==> config.mk <==
export PLATFORM = ihp-sg13g2
export DESIGN_NAME = error_frame_generator
export DESIGN_NICKNAME = d
export VERILOG_FILES = /design/src/rtl/error_frame_generator.sv
export SDC_FILE = /design/constraint.sdc
export NUM_CORES = 1
export LEC_CHECK = 0
export ABC_AREA = 1
export BUFFER_PORTS_ARGS = -buffer_cell sg13g2_buf_2
export CORE_MARGIN = 17
export CORE_UTILIZATION = 63
export CTS_CLUSTER_DIAMETER = 50
export DETAILED_ROUTE_END_ITERATION = 10
export GPL_ROUTABILITY_DRIVEN = 0
export PLACE_DENSITY = 0.95
export SLEW_MARGIN = 20
export SYNTH_ARGS = -nofsm -noshare
export SYNTH_HDL_FRONTEND = slang
export SYNTH_SLANG_ARGS = --single-unit
==> constraint.sdc <==
create_clock -name Clock -period 6.7 [get_ports Clock]
set_input_delay 1.34 -clock Clock [delete_from_list [all_inputs] [get_ports Clock]]
set_output_delay 1.34 -clock Clock [all_outputs]
set_load 0.01 [all_outputs]
==> src/rtl/error_frame_generator.sv <==
// ============================================================================
// error_frame_generator
// ----------------------------------------------------------------------------
// Builds FL-bit error frames that contain exactly a requested number of set
// bits at pseudo-random positions. Positions come from a 16-bit Fibonacci
// LFSR (x^16+x^14+x^13+x^11+1). One candidate position is tried per cycle.
// A candidate that is out of range or already set is dropped. The finished
// frame is offered on a valid/ready handshake.
//
// Ports
//   Clock         in   1       system clock, rising edge
//   Reset         in   1       asynchronous, active-high reset
//   Seed_Load     in   1       in IDLE: load Seed into the LFSR (0 -> 1)
//   Seed          in   LFSR_W  LFSR seed
//   Start         in   1       in IDLE: begin a new frame
//   Error_Weight  in   7       requested set bits, clamped to FL
//   Frame_Ready   in   1       consumer accepts the frame
//   Frame_Valid   out  1       b1_error holds a complete frame
//   b1_error      out  FL      error frame, bit i set = error at position i
//   Placed_Count  out  7       number of set bits in b1_error
//   Busy          out  1       generator is not idle
//
// Parameters
//   FL      frame length in bits, 2..127
//   LFSR_W  LFSR width; the taps are fixed, so only 16 is meaningful
// ============================================================================
module error_frame_generator #(
    parameter int FL     = 104,
    parameter int LFSR_W = 16
) (
    input  logic              Clock,
    input  logic              Reset,
    input  logic              Seed_Load,
    input  logic [LFSR_W-1:0] Seed,
    input  logic              Start,
    input  logic [6:0]        Error_Weight,
    input  logic              Frame_Ready,
    output logic              Frame_Valid,
    output logic [FL-1:0]     b1_error,
    output logic [6:0]        Placed_Count,
    output logic              Busy
);

    typedef enum logic [1:0] {
        IDLE  = 2'd0,
        PLACE = 2'd1,
        HOLD  = 2'd2
    } state_t;

    localparam logic [6:0]        FL_W     = 7'(FL);
    localparam logic [LFSR_W-1:0] LFSR_ONE = LFSR_W'(1);

    state_t              state, next_state;
    logic [LFSR_W-1:0]   lfsr, lfsr_n;
    logic [FL-1:0]       frame_n;
    logic [6:0]          placed_n;
    logic [6:0]          remaining, remaining_n;
    logic [6:0]          pos;
    logic                fb;

    // Only the low 7 LFSR bits pick the position. The full 16-bit period
    // visits every 7-bit value, so even weight FL always terminates.
    assign pos = lfsr[6:0];
    assign fb  = lfsr[15] ^ lfsr[13] ^ lfsr[12] ^ lfsr[10];

    // Next-state and datapath decode
    always_comb begin
        // NOTE: every variable gets a default before the case statement.
        // A path that does not assign a variable would otherwise infer a latch.
        next_state  = state;
        lfsr_n      = lfsr;
        frame_n     = b1_error;
        placed_n    = Placed_Count;
        remaining_n = remaining;

        unique case (state)
            IDLE: begin
                // The seed is applied first, so a Start in the same cycle
                // draws its first candidate from the new seed.
                if (Seed_Load) begin
                    lfsr_n = (Seed == '0) ? LFSR_ONE : Seed;
                end
                if (Start) begin
                    frame_n     = '0;
                    placed_n    = '0;
                    remaining_n = (Error_Weight > FL_W) ? FL_W : Error_Weight;
                    next_state  = PLACE;
                end
            end

            PLACE: begin
                if (remaining == '0) begin
                    // Completion cycle: the LFSR holds its value so that the
                    // next frame continues the same sequence.
                    next_state = HOLD;
                end else begin
                    lfsr_n = {lfsr[LFSR_W-2:0], fb};
                    if ((pos < FL_W) && !b1_error[pos]) begin
                        frame_n[pos] = 1'b1;
                        remaining_n  = remaining - 7'd1;
                        placed_n     = Placed_Count + 7'd1;
                    end
                end
            end

            HOLD: begin
                // Frame_Valid is high for exactly the cycles spent in HOLD,
                // so the handshake reduces to Frame_Ready.
                if (Frame_Ready) begin
                    next_state = IDLE;
                end
            end

            default: next_state = IDLE;
        endcase
    end

    // State and output registers
    always_ff @(posedge Clock or posedge Reset) begin
        if (Reset) begin
            state        <= IDLE;
            lfsr         <= LFSR_ONE;
            b1_error     <= '0;
            Placed_Count <= '0;
            remaining    <= '0;
            Frame_Valid  <= 1'b0;
            Busy         <= 1'b0;
        end else begin
            // NOTE: sequential state uses non-blocking assignments, so all
            // registers update together from the values present before the edge.
            state        <= next_state;
            lfsr         <= lfsr_n;
            b1_error     <= frame_n;
            Placed_Count <= placed_n;
            remaining    <= remaining_n;
            // Flags are decoded from next_state so they line up with state.
            Frame_Valid  <= (next_state == HOLD);
            Busy         <= (next_state != IDLE);
        end
    end

endmodule

==> ihp-sg13g2_excerpts/config.mk <==
# Some lines of ihp-sg13g2/config.mk
# The design's config.mk overrides what is set with ?=.
export DONT_USE_CELLS += \
sg13g2_lgcp_1 \
sg13g2_sighold \
sg13g2_slgcp_1 \
sg13g2_dfrbp_2
export CORE_MARGIN ?= 17.5
export PLACE_DENSITY ?= 0.65
export MIN_ROUTING_LAYER    ?= Metal2
export MAX_ROUTING_LAYER    ?= Metal5
==> ihp-sg13g2_excerpts/tech.lef <==
# Some lines of ihp-sg13g2/lef/sg13g2_tech.lef
LAYER Metal2
  TYPE ROUTING ;
  DIRECTION VERTICAL ;
  PITCH 0.48 ;
  WIDTH 0.20 ;
END Metal2
LAYER Metal3
  TYPE ROUTING ;
  DIRECTION HORIZONTAL ;
  PITCH 0.42 ;
  WIDTH 0.20 ;
END Metal3
LAYER Metal4
  TYPE ROUTING ;
  DIRECTION VERTICAL ;
  PITCH 0.48 ;
  WIDTH 0.20 ;
END Metal4
LAYER Metal5
  TYPE ROUTING ;
  DIRECTION HORIZONTAL ;
  PITCH 0.42 ;
  WIDTH 0.20 ;
END Metal5
# Some lines of ihp-sg13g2/lef/sg13g2_stdcell.lef
SITE CoreSite
  CLASS CORE ;
  SIZE 0.48 BY 3.78 ;
END CoreSite
==> ihp-sg13g2_excerpts/setRC.tcl <==
# Some lines of ihp-sg13g2/setRC.tcl
# kohm/um and pF/um, for estimates until the routed wires are extracted.
set_layer_rc -layer Metal2 -resistance 2.53519E-03 -capacitance 1.69121E-04
set_layer_rc -layer Metal3 -resistance 1.54329E-03 -capacitance 1.82832E-04
set_layer_rc -layer Metal4 -resistance 6.31424E-04 -capacitance 1.66454E-04
set_layer_rc -layer Metal5 -resistance 6.84051E-04 -capacitance 8.57431E-05
set_wire_rc -signal -resistance 2.07259E-03 -capacitance 1.73072E-04
set_wire_rc -clock -resistance 2.48603E-03 -capacitance 1.44812E-04
==> ihp-sg13g2_excerpts/cells.lib <==
/* Excerpt of the cell library that the flow read, with its values unchanged. It holds, for a
   selection of cell families, the type with the most instances after synthesis. Some cells of the
   worst setup path after layout are included. Delay tables are given for some arcs of that path.
   Everything else is left out. */
/* ihp-sg13g2/lib/sg13g2_stdcell_typ_1p20V_25C.lib */
library (sg13g2_stdcell_typ_1p20V_25C) {
  delay_model : table_lookup;
  capacitive_load_unit (1,pf);
  leakage_power_unit : "1pW";
  time_unit : "1ns";
  voltage_unit : "1V";
  input_threshold_pct_fall : 50;
  input_threshold_pct_rise : 50;
  nom_temperature : 25;
  nom_voltage : 1.2;
  output_threshold_pct_fall : 50;
  output_threshold_pct_rise : 50;
  slew_lower_threshold_pct_fall : 20;
  slew_lower_threshold_pct_rise : 20;
  slew_upper_threshold_pct_fall : 80;
  slew_upper_threshold_pct_rise : 80;
  operating_conditions (sg13g2_stdcell_typ_1p20V_25C) {
    process : 1;
    temperature : 25;
    voltage : 1.2;
  }
  lu_table_template (TIMING_DELAY_7x7ds1) {
    variable_1 : input_net_transition;
    variable_2 : total_output_net_capacitance;
  }
  cell (sg13g2_buf_1) {
    area : 7.2576;
    pin (X) {
      direction : "output";
      function : "A";
      timing () {
        related_pin : "A";
        timing_sense : positive_unate;
        timing_type : combinational;
        cell_fall (TIMING_DELAY_7x7ds1) {
          index_1 ("0.0186, 0.0966, 0.174, 0.3294, 0.6408, 1.263, 2.5074");
          index_2 ("0.001, 0.0234, 0.039, 0.0648, 0.108, 0.18, 0.3");
          values ( \
            "0.0526983, 0.107891, 0.142774, 0.200168, 0.296146, 0.455843, 0.722237", \
            "0.0854813, 0.142136, 0.177085, 0.234525, 0.330515, 0.491617, 0.756459", \
            "0.105421, 0.163464, 0.198522, 0.256115, 0.352066, 0.511884, 0.778005", \
            "0.132725, 0.194589, 0.229552, 0.287209, 0.383192, 0.54323, 0.809102", \
            "0.16867, 0.237272, 0.27227, 0.32979, 0.425438, 0.585066, 0.851331", \
            "0.212305, 0.292907, 0.329177, 0.387075, 0.482603, 0.641712, 0.908017", \
            "0.262584, 0.362418, 0.402889, 0.463657, 0.559591, 0.719389, 0.985341" \
          );
        }
      }
    }
    pin (A) {
      direction : "input";
      capacitance : 0.00226339;
    }
  }
  cell (sg13g2_dfrbpq_1) {
    area : 48.9888;
    cell_leakage_power : 510.516;
    pin (Q) {
      direction : "output";
      function : "IQ";
    }
    pin (CLK) {
      direction : "input";
      capacitance : 0.00276968;
    }
    pin (D) {
      direction : "input";
      capacitance : 0.00141962;
    }
    pin (RESET_B) {
      direction : "input";
      capacitance : 0.00508666;
    }
    ff (IQ,IQN) {
      clear : "RESET_B'";
      clocked_on : "CLK";
      next_state : "D";
    }
  }
  cell (sg13g2_inv_1) {
    area : 5.4432;
    cell_leakage_power : 63.0032;
    pin (Y) {
      direction : "output";
      function : "!(A)";
    }
    pin (A) {
      direction : "input";
      capacitance : 0.00286745;
    }
  }
  cell (sg13g2_nand2_1) {
    area : 7.2576;
    cell_leakage_power : 81.2456;
    pin (Y) {
      direction : "output";
      function : "!(A*B)";
      timing () {
        related_pin : "A";
        timing_sense : negative_unate;
        timing_type : combinational;
        cell_rise (TIMING_DELAY_7x7ds1) {
          index_1 ("0.0186, 0.0966, 0.174, 0.3294, 0.6408, 1.263, 2.5074");
          index_2 ("0.001, 0.0234, 0.039, 0.0648, 0.108, 0.18, 0.3");
          values ( \
            "0.022718, 0.0868603, 0.130096, 0.20142, 0.320847, 0.520133, 0.85146", \
            "0.0437056, 0.129513, 0.174291, 0.246105, 0.365471, 0.565524, 0.89649", \
            "0.0541793, 0.163308, 0.213434, 0.287968, 0.407899, 0.606988, 0.938816", \
            "0.0673349, 0.215685, 0.278617, 0.36541, 0.493274, 0.695091, 1.0268", \
            "0.0822709, 0.29173, 0.37664, 0.49014, 0.644312, 0.865312, 1.20561", \
            "0.0964593, 0.388683, 0.511224, 0.665425, 0.871485, 1.1448, 1.53076", \
            "0.10454, 0.507495, 0.681373, 0.905076, 1.19194, 1.56387, 2.05647" \
          );
        }
      }
    }
    pin (A) {
      direction : "input";
      capacitance : 0.00288593;
    }
    pin (B) {
      direction : "input";
      capacitance : 0.00297812;
    }
  }
  cell (sg13g2_nor2_2) {
    area : 10.8864;
    pin (Y) {
      direction : "output";
      function : "!(A+B)";
      timing () {
        related_pin : "B";
        timing_sense : negative_unate;
        timing_type : combinational;
        cell_fall (TIMING_DELAY_7x7ds1) {
          index_1 ("0.0186, 0.0966, 0.174, 0.3294, 0.6408, 1.263, 2.5074");
          index_2 ("0.001, 0.0234, 0.039, 0.0648, 0.108, 0.18, 0.3");
          values ( \
            "0.0197571, 0.0476104, 0.0650549, 0.0937577, 0.141823, 0.221673, 0.354802", \
            "0.0386333, 0.0870498, 0.10944, 0.141944, 0.191559, 0.271936, 0.405015", \
            "0.0485818, 0.112864, 0.141504, 0.180362, 0.23623, 0.320312, 0.454285", \
            "0.060578, 0.150354, 0.188545, 0.239802, 0.308881, 0.40617, 0.549165", \
            "0.0757694, 0.202549, 0.257308, 0.327136, 0.420615, 0.5438, 0.714947", \
            "0.0931214, 0.270547, 0.349765, 0.451501, 0.580804, 0.751288, 0.973879", \
            "0.108972, 0.352664, 0.46555, 0.612956, 0.803258, 1.04346, 1.35258" \
          );
        }
      }
    }
    pin (A) {
      direction : "input";
      capacitance : 0.00580332;
    }
    pin (B) {
      direction : "input";
      capacitance : 0.00560432;
    }
  }
  cell (sg13g2_o21ai_1) {
    area : 9.072;
    cell_leakage_power : 126.64;
    pin (Y) {
      direction : "output";
      function : "!((A1+A2)*B1)";
    }
    pin (A1) {
      direction : "input";
      capacitance : 0.00337155;
    }
    pin (A2) {
      direction : "input";
      capacitance : 0.0033406;
    }
    pin (B1) {
      direction : "input";
      capacitance : 0.00320963;
    }
  }
}
# ---- Word level (Yosys, flattened, before mapping)
# Cells that the tools add are included.
dict set report word_totals {
  reg_bits 138
  input_bits 28
  out_inout_bits 113
}
dict set report classes {
  n_addsub 2
  magnitude_cmp 4
  n_eq_ne 7
  mux 25
  bitwise 4
  reduce_logical 10
}
# operator n
set op_table {}
lappend op_table {{104-bit two-way mux} 3}
lappend op_table {{104-bit one-hot mux with 2 select lines} 1}
lappend op_table {{104-bit OR} 1}
lappend op_table {{7-bit two-way mux} 7}
lappend op_table {{16-bit two-way mux} 3}
lappend op_table {{16-bit one-hot mux with 2 select lines} 1}
lappend op_table {{7-bit one-hot mux with 2 select lines} 2}
lappend op_table {{16-bit logical NOT} 1}
lappend op_table {{7-bit by 8-bit < comparator with 1-bit output, second input constant} 1}
lappend op_table {{2-bit != test, second input constant} 4}
lappend op_table {{7-bit by 1-bit adder with 7-bit output, second input constant} 1}
lappend op_table {{1-bit binary-select mux with 7-bit select} 1}
lappend op_table {{1-bit demux with 7-bit select} 1}
lappend op_table {{7-bit by 1-bit greater-or-equal comparator with 1-bit output, second input constant} 1}
lappend op_table {{7-bit greater-than comparator, second input constant} 1}
lappend op_table {{7-bit logical NOT} 1}
lappend op_table {{7-bit < comparator, second input constant} 1}
lappend op_table {{7-bit by 1-bit subtractor with 7-bit output, second input constant} 1}
lappend op_table {{2-bit two-way mux} 3}
lappend op_table {{2-bit one-hot mux with 3 select lines} 1}
lappend op_table {{2-bit equality test, second input constant} 2}
lappend op_table {{4-bit AND reduction} 1}
lappend op_table {{2-bit nonzero test} 2}
lappend op_table {{3-bit AND reduction} 1}
lappend op_table {{6 further kinds} 10}

# ---- Longest topological paths before layout
dict set report logic_depth {
  ltp_word 8
  ltp_mapped 23
}

# ---- Worst setup path after synthesis
# No wires, ideal clock.
dict set report synth_path {
  path_type {input -> register}
  startpoint {in Start}
  endpoint {reg b1_error[76]}
  setup_ns 0.120
  arrival_time_ns 1.962
  setup_slack_ns 4.618
  cell_stages 6
  cell_sequence {nand3_1 -> nand2_2 -> buf_4 -> buf_1 -> nand4_1 -> nand2_2}
}
dict set report synth_via {
  elab_chain_len 2
}
# item line_no
set synth_rtl {}
lappend synth_rtl {{start: declaration} 35} ;# input logic Start,
lappend synth_rtl {{2-bit != test (no line)} -}
lappend synth_rtl {{4-bit AND reduction (no line)} -}
lappend synth_rtl {{end signal: assignment} 133} ;# b1_error <= frame_n;
lappend synth_rtl {{end: declaration} 39} ;# output logic [FL-1:0] b1_error,
# Every way passes these cells.
# A chain may end at the register's enable or synchronous reset.

# ---- Worst setup path in the final report
dict set report layout_path {
  startpoint {reg lfsr[0]}
  endpoint {reg b1_error[28]}
}
dict set report layout_via {
  elab_chain_len 8
}
# item line_no
set layout_rtl {}
lappend layout_rtl {{start: declaration} 54} ;# logic [LFSR_W-1:0] lfsr, lfsr_n;
lappend layout_rtl {{start signal: assignment} 132} ;# lfsr <= lfsr_n;
lappend layout_rtl {{7-bit by 8-bit < comparator with 1-bit output (not written as such) / 7-bit by 1-bit greater-or-equal comparator with 1-bit output (equally long branches)} 99} ;# frame_n[pos] = 1'b1;
lappend layout_rtl {{1-bit logical AND (not written as such)} 99}
lappend layout_rtl {{1-bit two-way mux (not written as such)} 99}
lappend layout_rtl {{1-bit demux with 7-bit select} 99}
lappend layout_rtl {{104-bit OR (no line)} -}
lappend layout_rtl {{104-bit two-way mux} 98} ;# if ((pos < FL_W) && !b1_error[pos]) begin
lappend layout_rtl {{104-bit two-way mux} 92} ;# if (remaining == '0) begin
lappend layout_rtl {{104-bit one-hot mux with 2 select lines} 76} ;# unique case (state)
# Parallel ways exist; a longest one is shown, timed or not. The select of a mux whose other input is x is not followed.

# ---- The excerpt's cells in the synthesized netlist
# lib_cell n area_um2
set synth_cell_usage {}
lappend synth_cell_usage {nand2_1 332 2409.5}
lappend synth_cell_usage {dfrbpq_1 137 6711.5}
lappend synth_cell_usage {inv_1 132 718.5}
lappend synth_cell_usage {o21ai_1 127 1152.1}
lappend synth_cell_usage {buf_1 37 268.5}
lappend synth_cell_usage {nor2_2 26 283.0}
lappend synth_cell_usage {{other types (22)} 420 4824.4}
lappend synth_cell_usage {total 1211 16367.6}

# ---- Cell delays on the worst setup path of the routed design
# Extracted parasitics: loads include the wires, and delays are computed at the effective capacitance, not at the whole load.
dict set report layout_path_start {
  path_type {register -> register}
  launch_clock_arrival_ns 0.3680
}
# lib_cell arc edges input_wire_delay_ns input_slew_ns fanout load_cap_pF cell_delay_ns
set layout_arcs {}
lappend layout_arcs {dfrbpq_1 {CLK to Q} {rise to fall} 0.0000 0.0237 4 0.0209 0.2053}
lappend layout_arcs {buf_1 {A to X} {fall to fall} 0.0003 0.0718 6 0.0284 0.1423}
lappend layout_arcs {buf_1 {A to X} {fall to fall} 0.0002 0.0940 6 0.0510 0.2020}
lappend layout_arcs {inv_8 {A to Y} {fall to rise} 0.0005 0.1622 2 0.0058 0.0387}
lappend layout_arcs {buf_1 {A to X} {rise to rise} 0.0000 0.0332 8 0.0459 0.1840}
lappend layout_arcs {nand2_2 {B to Y} {rise to fall} 0.0011 0.1919 8 0.0506 0.2151}
lappend layout_arcs {buf_1 {A to X} {fall to fall} 0.0011 0.1822 8 0.0442 0.2111}
lappend layout_arcs {o21ai_1 {A2 to Y} {fall to rise} 0.0003 0.1424 1 0.0069 0.1455}
lappend layout_arcs {nor2_2 {B to Y} {rise to fall} 0.0001 0.1162 2 0.0119 0.0665}
lappend layout_arcs {nand2_2 {A to Y} {fall to rise} 0.0001 0.0434 1 0.0065 0.0352}
lappend layout_arcs {nand2_2 {A to Y} {rise to fall} 0.0000 0.0283 1 0.0067 0.0431}
lappend layout_arcs {nand2_2 {A to Y} {fall to rise} 0.0001 0.0481 1 0.0079 0.0387}
lappend layout_arcs {nor2_2 {B to Y} {rise to fall} 0.0001 0.0334 1 0.0066 0.0312}
lappend layout_arcs {nor2b_2 {A to Y} {fall to rise} 0.0000 0.0243 1 0.0063 0.0482}
lappend layout_arcs {nor2_2 {B to Y} {rise to fall} 0.0001 0.0497 1 0.0086 0.0394}
lappend layout_arcs {nand2_2 {A to Y} {fall to rise} 0.0001 0.0313 1 0.0128 0.0414}
lappend layout_arcs {nand2_2 {A to Y} {rise to fall} 0.0002 0.0393 3 0.0187 0.0742}
lappend layout_arcs {nand2_2 {A to Y} {fall to rise} 0.0002 0.0949 6 0.0249 0.0853}
lappend layout_arcs {buf_1 {A to X} {rise to rise} 0.0003 0.0913 6 0.0321 0.1707}
lappend layout_arcs {buf_1 {A to X} {rise to rise} 0.0011 0.1368 7 0.0416 0.2106}
lappend layout_arcs {buf_1 {A to X} {rise to rise} 0.0012 0.1750 7 0.0384 0.2126}
lappend layout_arcs {buf_1 {A to X} {rise to rise} 0.0008 0.1624 8 0.0491 0.2390}
lappend layout_arcs {buf_1 {A to X} {rise to rise} 0.0003 0.2046 8 0.0297 0.1947}
lappend layout_arcs {nand2_1 {A to Y} {rise to fall} 0.0001 0.1278 1 0.0066 0.0886}
lappend layout_arcs {nand2_1 {A to Y} {fall to rise} 0.0001 0.0655 1 0.0024 0.0400}
dict set report layout_path_end {
  arrival_time_ns 3.3800
  required_ns 6.9484
  setup_slack_ns 3.5684
}

==> summary by stage <==
Pwr
The total power is 4.22 mW. The net switching power is 1.56 mW. The sequential share of power is 40.1%. The leakage power is 562 nW. Of the total power, combinational logic draws 35.7%. Internal power comes to 2.66 mW. Power spread over the standard cell area amounts to 224 nW/um^2. The clock network burns 24.2% of the power.

The switching power as a share of total power is 36.9%. The worst supply voltage drop on vdd is 7.28 mV.

Min path
The terminating pin of the worst hold path is lfsr[8]. The tightest min-delay check is of the flip-flop to flip-flop type. The number of cells traversed by the worst hold path is 2. The launch point of the worst hold path is lfsr[8].

Drt
In the routed design, unresolved DRC markers number 0. The routed design has 40600 um of wire. The routed wire length per instance is 27.9 um. The wire length on Metal2 is 18900 um.

The average vias per placed instance is 6.62. The first routing iteration left 982 violations. The detail route stage leaves a number of antenna-violating nets equal to 0. The final route contains 9635 vias. The total Metal3 wirelength after detailed routing is 16700 um.

The first detailed-routing pass took 5 iterations. The wire length on Metal4 is 4810 um.

Setup path
The startpoint of the most critical setup path is lfsr[0]. The cell depth of the worst flop-to-flop path is 24. In this run the worst path has a maximum fanout of 8. The critical path arrival is 3.38 ns.

The worst register-to-register path begins at lfsr[0]. The internal reg-to-reg setup slack is 3.57 ns. Data on the critical path is required at its endpoint by 6.95 ns.

The sort of element at the end of the critical path is a flip-flop. The worst setup path is of the flip-flop to flip-flop kind. In this run the critical register-to-register path is captured at b1_error[28]. STA classifies the critical path startpoint as a flip-flop.

Timing
The number of max-fanout violations in the final report is 1. The final cycle utilization of the critical path is 46.7%. The worst path needs 3.13 ns of the cycle, external delays included. Setup violations remaining at the end of the flow were counted as 0.

Setup repair after global routing left no endpoint under its margin. The measured slew at the worst slew-check pin is 0.495 ns. The number of hold-slack violations in the final timing report is 0. The final-layout setup total negative slack is 0 ns.

The highest attainable clock frequency is 319 MHz. The final worst clock skew is 0.00699 ns. In this run the tightest slew margin relative to its limit is 80.2%. The number of max-slew violations in the final report is 0.

Floorplan
The overall die height is 195 um. The top-level port count is 141. Row generation in the floorplan step produced 42 rows. The initial utilization of the core area, before any placement, comes to 64.1%.

Across the placement rows, the number of tap cells is 0. The floorplan step defined a die boundary enclosing 38100 sq um. The die is 195 um wide.

The floorplan step defined a core boundary enclosing 25500 sq um.

Synthesis
The mean instance size in the synthesized netlist is 13.5 sq um. The number of nets in the synthesized netlist is 1239. The number of synthesis warnings is 1.

The instance count of the mapped netlist is 1211. After synthesis the netlist holds a flip-flop and latch count of 137. The count of unique library cells instantiated by Yosys is 28.

Of the synthesized area, sequential elements account for 41.0%. The mapped netlist covers 16400 sq um.

Layout
In the final layout, the multi-input gates occupy 7580 sq um. The area of all placed cells without fillers is 18900 sq um. The antenna diode instance count is 0. In the final layout, flip-flops and latches occupy 6710 sq um. After the last flow step, the layout net total stands at 1477.

After filler insertion, the fill cell instance count of the layout stands at 1109. The area growth from synthesis to layout is 15.2%. The share of cells above drive strength 1 is 21.4%.

Clock network
CTS built an H-tree with a depth of 5. The clock reaches the later pin of the worst-skew pair after 0.37 ns. The clock tree root buffer cell is sg13g2_buf_8. TritonCTS created 49 clock buffers. The quantity of hold-fixing buffers added after cts is 0. After clock tree synthesis, the clock-pin slew on the worst setup and hold paths is 0.02 ns. The number of sinks on the clock net is 137. The maximum clock insertion buffer count is 3. Buffers added to address setup during post-CTS repair amount to 0.

Once the clock tree was built, the resizer swapped 0 gates to a different size. The CTS tree is done.

Placed design
The placement-stage cell area is 17300 sq um. Buffers placed on the I/O ports in this run total 140. The estimated wirelength of the detail-placed design is 29700 um.

Global route
The global router's overall resource usage is 13.9%. After global routing the overflow that remains totals 0. The maximum number of pins on one net before global-route repair is 17. The via count of the first global-routing pass is 8797. The first-pass GRT wire length is 62300 um.

The number of antenna violations at the first check in global routing was 0.

Outcome
The final reports fail on max-fanout violations. The run finished, with violations left.

Flow run
The number of max-cap violations is 0.
## kinds of logic after synthesis
group                     count (synthesis)  share of synthesized area, %
DFF                                     137                          41.0
buffers and inverters                   221                          12.7
xor gates and xnor gates                  9                         0.798
and+or+nand+nor                         679                          36.3
AOI/OAI and AO/OA                       165                          9.23
## worst max-delay path by stage
stage                   endpoint  slack (ns)  cells past startpoint
global route        b1_error[28]        3.40                     24
finish              b1_error[28]        3.57                     24
floorplan                   Busy        2.81                      1
global placement    b1_error[88]        3.60                      8
detailed placement  b1_error[95]        3.54                      8
CTS                 b1_error[28]        3.66                     24
## per-stage QoR
step | instances | utilization, % | hold WS, ns | setup slack (ns)
floorplan | 1211 | - | 0.265 | 2.81
global placement | 1398 | 67.8 | 0.278 | 3.60
CTS | 1456 | 73.9 | 0.304 | 3.66
finish | 1456 | 73.9 | 0.307 | 3.57
global route | 1456 | 73.9 | 0.323 | 3.40
detailed placement | 1398 | 67.8 | 0.300 | 3.54
## layer usage
layer	up-vias	part of all wire [%]	track usage, %
Metal1	4538	-	-
Metal2	4313	47	35.9
Metal3	747	41	20.3
Metal4	37	12	1.59
Metal5	-	0.55	0
## final cells by class
| cell class | instances | area share [%] |
|---|---|---|
| Timing Repair Buffer | 271 | 11.8 |
| Sequential cell | 137 | 35.6 |
| Inverter | 137 | 4.21 |
| Clock buffer | 49 | 7.98 |
| Multi-Input combinational cell | 853 | 40.2 |
| Clock inverter | 9 | 0.260 |
## registers in the layout (all words and copies together), names as in the netlist
name and cells:
state 1, Placed_Count 7, Busy 1, lfsr 16, b1_error 104, Frame_Valid 1
remaining 7
## cell usage after synthesis
library cell,number,area share [%]
sg13g2_nand2_1,332,15
sg13g2_dfrbpq_1,137,41
sg13g2_inv_1,132,4.4
sg13g2_o21ai_1,127,7.0
sg13g2_nand4_1,110,7.3
sg13g2_nand2_2,82,5.5
sg13g2_nand3_1,54,3.0
sg13g2_nor2_1,42,1.9
sg13g2_buf_1,37,1.6
sg13g2_a21oi_1,34,1.9
sg13g2_nor2_2,26,1.7
sg13g2_buf_8,22,3.2
sg13g2_buf_2,15,0.83
sg13g2_nand2b_1,11,0.61
sg13g2_buf_16,7,1.9
sg13g2_nor3_1,7,0.39
sg13g2_xnor2_1,7,0.62
sg13g2_nor2b_2,5,0.39
sg13g2_nor3_2,4,0.40
sg13g2_buf_4,3,0.27
sg13g2_inv_8,3,0.33
sg13g2_nor4_1,3,0.20
sg13g2_a221oi_1,2,0.18
sg13g2_a22oi_1,2,0.13
sg13g2_inv_4,2,0.13
sg13g2_nor2b_1,2,0.11
sg13g2_xor2_1,2,0.18
sg13g2_nand2b_2,1,0.089
## power groups by stage
stage | clock [mW] | sequential [mW] | combinational [mW]
global route | 1.06 | 1.72 | 1.64
CTS | 1.02 | 1.69 | 1.47
detailed placement | 0 | 1.69 | 1.44
finish | 1.02 | 1.69 | 1.51
floorplan | 0 | 1.66 | 1.21
global placement | 0 | 1.68 | 1.38
## cells in the final DEF (no fill, tap or decap)
cell type          n
sg13g2_nor3_2      4
sg13g2_xor2_1      2
sg13g2_a22oi_1     2
sg13g2_nor2_1     42
sg13g2_nand2b_1   11
sg13g2_nand2b_2    1
sg13g2_a21oi_1    34
sg13g2_o21ai_1   127
sg13g2_dfrbpq_1  137
sg13g2_inv_1     141
sg13g2_nor2b_1     2
sg13g2_buf_8      33
sg13g2_nand2_2    82
sg13g2_buf_2     140
sg13g2_inv_4       2
sg13g2_xnor2_1     7
sg13g2_nor4_1      3
sg13g2_buf_16     16
sg13g2_nand2_1   332
sg13g2_nor2_2     26
sg13g2_nor2b_2     5
sg13g2_a221oi_1    2
sg13g2_nand4_1   110
sg13g2_nor3_1      7
sg13g2_inv_8       3
sg13g2_buf_1     131
sg13g2_nand3_1    54
## worst max-delay path, stage by stage, from the launching register on
cell and delay (ns):
sg13g2_dfrbpq_1 0.21, sg13g2_buf_1 0.14, sg13g2_buf_1 0.20, sg13g2_inv_8 0.04, sg13g2_buf_1 0.18, sg13g2_nand2_2 0.22
sg13g2_buf_1 0.21, sg13g2_o21ai_1 0.15, sg13g2_nor2_2 0.07, sg13g2_nand2_2 0.04, sg13g2_nand2_2 0.04, sg13g2_nand2_2 0.04
sg13g2_nor2_2 0.03, sg13g2_nor2b_2 0.05, sg13g2_nor2_2 0.04, sg13g2_nand2_2 0.04, sg13g2_nand2_2 0.07, sg13g2_nand2_2 0.09
sg13g2_buf_1 0.17, sg13g2_buf_1 0.21, sg13g2_buf_1 0.21, sg13g2_buf_1 0.24, sg13g2_buf_1 0.19, sg13g2_nand2_1 0.09
sg13g2_nand2_1 0.04
Note: power is estimated with default switching activity, not from simulation.
